## src/rtl/adder32_slice_seq.sv

```systemverilog
// Multi-cycle WIDTH-bit adder that time-shares one external SLICE-bit adder.
// Operands are walked LSB-first through the slice; the result is returned by valid/ready.
module adder32_slice_seq #(
    parameter int WIDTH = 32,
    parameter int SLICE = 4
) (
    input  logic             clk,
    input  logic             rst,
    input  logic             in_valid,
    output logic             in_ready,
    input  logic [WIDTH-1:0] in_a,
    input  logic [WIDTH-1:0] in_b,
    input  logic             in_cin,
    output logic [SLICE-1:0] slc_a,
    output logic [SLICE-1:0] slc_b,
    output logic             slc_cin,
    input  logic [SLICE:0]   slc_sum,
    output logic             out_valid,
    input  logic             out_ready,
    output logic [WIDTH:0]   out_sum,
    output logic             busy
);

    localparam int NSLICE = WIDTH / SLICE;
    localparam int IW = (NSLICE > 1) ? $clog2(NSLICE) : 1;
    localparam logic [IW-1:0] LAST = IW'(NSLICE - 1);

    typedef enum logic [1:0] {
        IDLE,
        RUN,
        DONE
    } state_e;

    state_e           state_q, state_d;
    logic [WIDTH-1:0] a_q, a_d;
    logic [WIDTH-1:0] b_q, b_d;
    logic [WIDTH-1:0] acc_q, acc_d;
    logic             c_q, c_d;
    logic [IW-1:0]    idx_q, idx_d;

    // Operands shift down and the accumulator fills from the top, so the
    // current slice is always the low SLICE bits and no wide mux is needed.
    always_comb begin
        state_d = state_q;
        a_d     = a_q;
        b_d     = b_q;
        acc_d   = acc_q;
        c_d     = c_q;
        idx_d   = idx_q;
        unique case (state_q)
            IDLE: begin
                if (in_valid) begin
                    a_d     = in_a;
                    b_d     = in_b;
                    c_d     = in_cin;
                    acc_d   = '0;
                    idx_d   = '0;
                    state_d = RUN;
                end
            end
            RUN: begin
                a_d   = a_q >> SLICE;
                b_d   = b_q >> SLICE;
                acc_d = {slc_sum[SLICE-1:0], acc_q[WIDTH-1:SLICE]};
                c_d   = slc_sum[SLICE];
                if (idx_q == LAST) begin
                    state_d = DONE;
                end else begin
                    idx_d = idx_q + 1'b1;
                end
            end
            DONE: begin
                if (out_ready) begin
                    state_d = IDLE;
                end
            end
            default: state_d = IDLE;
        endcase
    end

    always_ff @(posedge clk) begin
        if (rst) begin
            state_q <= IDLE;
            a_q     <= '0;
            b_q     <= '0;
            acc_q   <= '0;
            c_q     <= 1'b0;
            idx_q   <= '0;
        end else begin
            state_q <= state_d;
            a_q     <= a_d;
            b_q     <= b_d;
            acc_q   <= acc_d;
            c_q     <= c_d;
            idx_q   <= idx_d;
        end
    end

    assign in_ready  = (state_q == IDLE);
    assign busy      = (state_q == RUN);
    assign out_valid = (state_q == DONE);
    assign out_sum   = out_valid ? {c_q, acc_q} : '0;
    assign slc_a     = busy ? a_q[SLICE-1:0] : '0;
    assign slc_b     = busy ? b_q[SLICE-1:0] : '0;
    assign slc_cin   = busy & c_q;

endmodule

```

## config.mk

```make
export PLATFORM = ihp-sg13g2
export DESIGN_NAME = adder32_slice_seq
export DESIGN_NICKNAME = d
export VERILOG_FILES = /design/src/rtl/adder32_slice_seq.sv
export SDC_FILE = /design/constraint.sdc
export NUM_CORES = 1
export LEC_CHECK = 0
export BUFFER_PORTS_ARGS = -buffer_cell sg13g2_buf_2
export CAP_MARGIN = 20
export CELL_PAD_IN_SITES_DETAIL_PLACEMENT = 1
export CELL_PAD_IN_SITES_GLOBAL_PLACEMENT = 2
export CORE_MARGIN = 30
export CORE_UTILIZATION = 40
export CTS_BUF_LIST = sg13g2_buf_4 sg13g2_buf_8
export DETAILED_ROUTE_END_ITERATION = 16
export PLACE_DENSITY = 0.86
export SLEW_MARGIN = 20
export SYNTH_ARGS = -nofsm -noshare
export SYNTH_HDL_FRONTEND = slang
export SYNTH_SLANG_ARGS = --single-unit
```

## constraint.sdc

```tcl
create_clock -name clk -period 1.4 [get_ports clk]
set_input_delay 0.28 -clock clk [delete_from_list [all_inputs] [get_ports clk]]
set_output_delay 0.28 -clock clk [all_outputs]
set_load 0.01 [all_outputs]
```

## After elaboration in Yosys (flattened, before gate mapping)

Index checks and enable logic that the tools add are counted.

- Word-level logic and storage cells: 38
- Output and inout port bits: 45
- Bits in latches: 0
- Register bits after elaboration: 102
- Memories: 0
- Memory bits (writable): 0
- Input bits: 74
- Memory bits (read-only): 0

- Divide/modulo/power cells: 0
- Equal/unequal tests: 7
- Reduce and logical (&&, ||, !) cells: 5
- Shifts and indexed selects: 0
- Order comparisons: 0
- Mux-type cells: 18
- Multipliers: 0
- Add/sub/neg operators: 1
- Bitwise operators: 1

Operators by type and width:

| kind | count |
|---|---|
| 32-bit case mux with 2 select lines | 3 |
| 32-bit two-way mux | 3 |
| 33-bit two-way mux | 1 |
| 4-bit two-way mux | 2 |
| 2-bit two-way mux | 3 |
| 3-bit two-way mux | 2 |
| 2-bit case mux with 3 select lines | 1 |
| 3-bit case mux with 2 select lines | 1 |
| 3-bit AND reduction | 2 |
| 2-bit by 1-bit inequality test with 1-bit output, second input constant | 2 |
| 2-bit inequality test, second input constant | 2 |
| 3-bit by 1-bit adder with 3-bit output, second input constant | 1 |
| 3-bit equality test, second input constant | 1 |
| 2-bit by 1-bit equality test with 1-bit output, second input constant | 1 |
| 2-bit equality test, second input constant | 1 |
| 2-bit zero test | 1 |
| 1-bit case mux with 2 select lines | 1 |
| 2-bit AND reduction | 1 |
| 2-bit nonzero test | 1 |
| 1-bit bitwise AND | 1 |
| 1-bit two-way mux | 1 |

## Logic depth before layout (Yosys ltp)

- Depth after elaboration: 3
- Gate-level depth with buffers: 7
- Mapped depth without buffers: 5

## Worst setup path after synthesis

OpenSTA, ideal clock, no wires.

- Path kind: flip-flop to output port
- Start point: reg state_q[1]
- End point: out out_sum[23]
- Stages on the path, launching flop included: 6
- Data required time: 1120 ps
- Arrival: 641 ps
- Slack: 479 ps
- Buffers on the path: 2
- Cell sequence: dfrbpq_1 -> inv_2 -> nor2_1 -> buf_1 -> buf_2 -> and2_1

- Longest elaborated chain between the ends: 2

RTL lines:

| element | line | text |
|---|---|---|
| start: declaration | 34 | `state_e state_q, state_d;` |
| start signal: assignment | 90 | `state_q <= state_d;` |
| 2-bit equality test | 101 | `assign out_valid = (state_q == DONE);` |
| named net out_valid | 18 | `output logic out_valid,` |
| 33-bit two-way mux | 102 | `assign out_sum = out_valid ? {c_q, acc_q} : '0;` |
| end: declaration | 20 | `output logic [WIDTH:0] out_sum,` |

The timed path passes the listed nets, and every way through them passes these cells.

## Worst setup path in the final report

- Start point: reg state_q[1]
- End point: out out_sum[24]

- Longest elaborated chain between the ends: 2

RTL lines:

| element | line |
|---|---|
| 2-bit equality test | 101 |
| 33-bit two-way mux | 102 |

No other way between the ends.

==> impl_metrics.csv <==
group,metric,value,unit
detailed_routing,final_antenna_net_count,0,
status,failed_checks,"max-fanout violations",
min_path,hold_path.class,"in -> reg",
cts,cts-hold-fix-buffers,0,
layout,instances_no_fill,813,
floorplan,floorplan.core_area,22860,um2
placement,gp_routability_congestion,0.5497,
layout,design.final.nets,879,
floorplan,fp-row-count,40,
detailed_routing,remaining_drc_errors,0,
placement,io_buf_count,118,
timing,layout_setup_ws,0.1090,ns
logic_synthesis,synth.yosys.warnings,1,
timing,final_hold_viol_count,0,
floorplan,taps,0,
timing,final_period_minus_worst_setup_slack,1.291,ns
global_route,grt_overflow_total,0,
timing,fanout_violations,1,
logic_synthesis,synthesis.instances,531,
global_route,number_of_global_route_vias_before_repair,4765,
logic_synthesis,ys_seq_area_share,54.43,%
layout,share_of_post_route_cells_with_drive_strength_above_1,20.42,%
detailed_routing,drt_first_pass_iters,4,
cts,cts.sinks,102,
detailed_routing,wl_per_cell,25.47,um
cts,htreeDepth,4,
placement,place_inst,784,
logic_synthesis,avgSynthCellArea,17.29,um2
setup_path,critPathArrivalTime,1.01,ns
power_and_ir_drop,leakagePower,688.3,nW
floorplan,die_h,211.5,um
setup_path,crit_path_end_kind,"output pin",
cts,cts.clk_slew.worst_paths,0.03,ns
timing,finalClockSkew,0.003335,ns
detailed_routing,drt-initial-drc-count,204,
status,run_status,"complete, but fails checks",
cts,cts-root-buf,"buf_8",
floorplan,floorplan.initialDensity,40.17,%
timing,final.period_utilization,92.21,%
cts,clk_latency,0.24,ns
floorplan,die_w,211.5,um
placement,dp_hpwl,17.19,mm
setup_path,critPathRequiredTime,1.12,ns
setup_path,number_of_cells_on_the_worst_reg_to_reg_path,7,
global_route,grt_pass1_wl,32.10,mm
placement,pre_cts_slack,0.1441,ns
layout,diodes,0,
power_and_ir_drop,max-vdd-ir-drop,0.008889,V
cts,tritoncts_clock_tree,"done",
detailed_routing,wl,20.71,mm
floorplan,die_area,44740,um2
timing,maxSlewHeadroom,92.08,%
timing,setup-violations-final,0,
setup_path,start_kind,"flip-flop",
floorplan,design.portCount,119,
detailed_routing,routed_via_density,5.411,
setup_path,path_type_of_the_worst_setup_path,"reg -> out",
timing,worst_slew_pin_slew,0.1985,ns
setup_path,rrSetupSlack,0.26,ns
detailed_routing,via_count,4399,
logic_synthesis,netlist-cell-type-count,24,
global_route,groute.usage.overall,6.285,%
timing,unrepaired_setup_endpoints_after_global_routing,"yes",
logic_synthesis,postSynthRegisterBits,102,
logic_synthesis,synthesis.area,9183,um2
layout,final_design_area_excluding_fillers,11440,um2
setup_path,critical_path.most_common_cell,"buf_2",
setup_path,crit_path_max_fanout,6,
min_path,worstHoldPathCells,3,
layout,areaGrowthSynthToFinish,24.60,%
global_route,number_of_antenna_violations_at_the_first_check_in_global_routing,0,
power_and_ir_drop,power.density_cell_area,561.1,nW/um2
setup_path,cp_slowest_stage_delay,0.20,ns
timing,report.final.slew_viol_count,0,
setup_path,cell_chain_critical_path,"inv_2, nor2_2, buf_2, buf_1, and2_1, buf_2",
placement,placed_area,10940,um2
cts,cts_buffers,17,
setup_path,slowest_stage,"dfrbpq_1",
global_route,grt_max_degree,17,
cts,clock_tree.buffer_depth,2,
logic_synthesis,dominantRegCellSynth,"dfrbpq_1",
job,maxCapViolations,0,
timing,timing.fmax,774.6,MHz
-- per-layer routing --
metal	wire (um)	track usage, %
Metal3	8921	9.690
Metal4	252	0.009776
Metal2	11530	16.14
Metal5	0	0
-- flip-flops by register name, summed over array words and instances, names as in the netlist --
register  cells
b_q          32
a_q          32
idx_q         3
acc_q        32
c_q           1
state_q       2
-- critical path: cells and delay by family, from the launching register on --
family	cells	cell delay, ns
AND/OR/NAND/NOR	2	0.20
buffers and inverters	4	0.38
flip-flops	1	0.20
-- cells in the mapped netlist, types with 2 or more instances --
library cell | instances | area share (%)
buf_8 | 9 | 2.3
buf_16 | 3 | 1.5
nand2b_1 | 2 | 0.20
a21oi_1 | 61 | 6.0
nor2_1 | 54 | 4.3
dfrbpq_1 | 102 | 54
buf_1 | 12 | 0.95
a22oi_1 | 42 | 5.0
nand2_1 | 58 | 4.6
and2_1 | 33 | 3.3
inv_1 | 58 | 3.4
o21ai_1 | 3 | 0.30
buf_4 | 17 | 2.7
buf_2 | 11 | 1.1
a221oi_1 | 57 | 9.0
-- where the power goes --
| group | internal (mW) | total [mW] | switching [mW] |
|---|---|---|---|
| clock network | 0.907 | 1.64 | 0.737 |
| logic | 0.233 | 0.577 | 0.343 |
| registers | 4.14 | 4.20 | 0.0536 |
-- through the flow --
stage                     power [mW]  util (%)  hold WS, ns  TNS, ns
after floorplan                4.641         -       0.2813        0
after CTS                      6.477     50.00       0.2033        0
after global placement         4.787     47.87       0.2870        0
after global routing           6.658     50.05       0.1998  -0.1581
after detailed placement       4.813     47.87       0.2979        0
final                          6.419     50.05       0.2203        0
-- layout make-up --
type | instances | area [um2]
tie cells | 102 | 740.3
clock inverters | 10 | 54.43
repair buffers | 206 | 1849
flip-flops and latches | 102 | 4997
multi-input cells | 316 | 3059
inverters | 60 | 341.1
fillers | 1632 | 11420
clock buffers | 17 | 401.0
-- cell families (layout without fill, tap and decap cells) --
logic type,count (synthesis),in the layout,synth area share [%]
DFF,102,102,54.43
other,1,102,0.07905
buffers and inverters,112,293,12.23
AOI/OAI and AO/OA,163,163,20.30
and+or+nand+nor,153,153,12.96
-- layout by cell type (no fill, tap or decap) --
cell type / synthesis / routed
inv_1: 58 / 68
nand3_1: 1 / 1
o21ai_1: 3 / 3
buf_2: 11 / 138
buf_1: 12 / 60
nand2b_1: 2 / 2
inv_8: 1 / 1
or2_1: 1 / 1
nor2_2: 0 / 1
and2_1: 33 / 33
nand2_1: 58 / 58
dfrbpq_1: 102 / 102
nand4_1: 1 / 1
buf_8: 9 / 22
inv_2: 1 / 1
a21oi_1: 61 / 61
buf_4: 17 / 3
nor3_1: 1 / 1
tiehi: 1 / 102
nor2b_1: 1 / 1
nand3b_1: 1 / 1
a221oi_1: 57 / 57
nor2_1: 54 / 53
a22oi_1: 42 / 42
-- timing repair --
action,in CTS,in global routing
pin swaps,0,0
cloned,0,0
setup buffers,2,0
gates resized for setup,4,4
setup endpoints to repair,30,22
-- path summary, 6_finish.rpt --
kind                                         startpoint                   end
worst max register to register  state_q[0]$_SDFFE_PP0P_  a_q[16]$_SDFFE_PP0P_
worst max-delay path            state_q[1]$_SDFFE_PP0P_           out_sum[24]
worst min-delay path                           in_a[10]  a_q[10]$_SDFFE_PP0P_
worst min register to register     b_q[10]$_SDFFE_PP0P_  b_q[10]$_SDFFE_PP0P_
No activity file was read; power rests on OpenSTA's default activity.
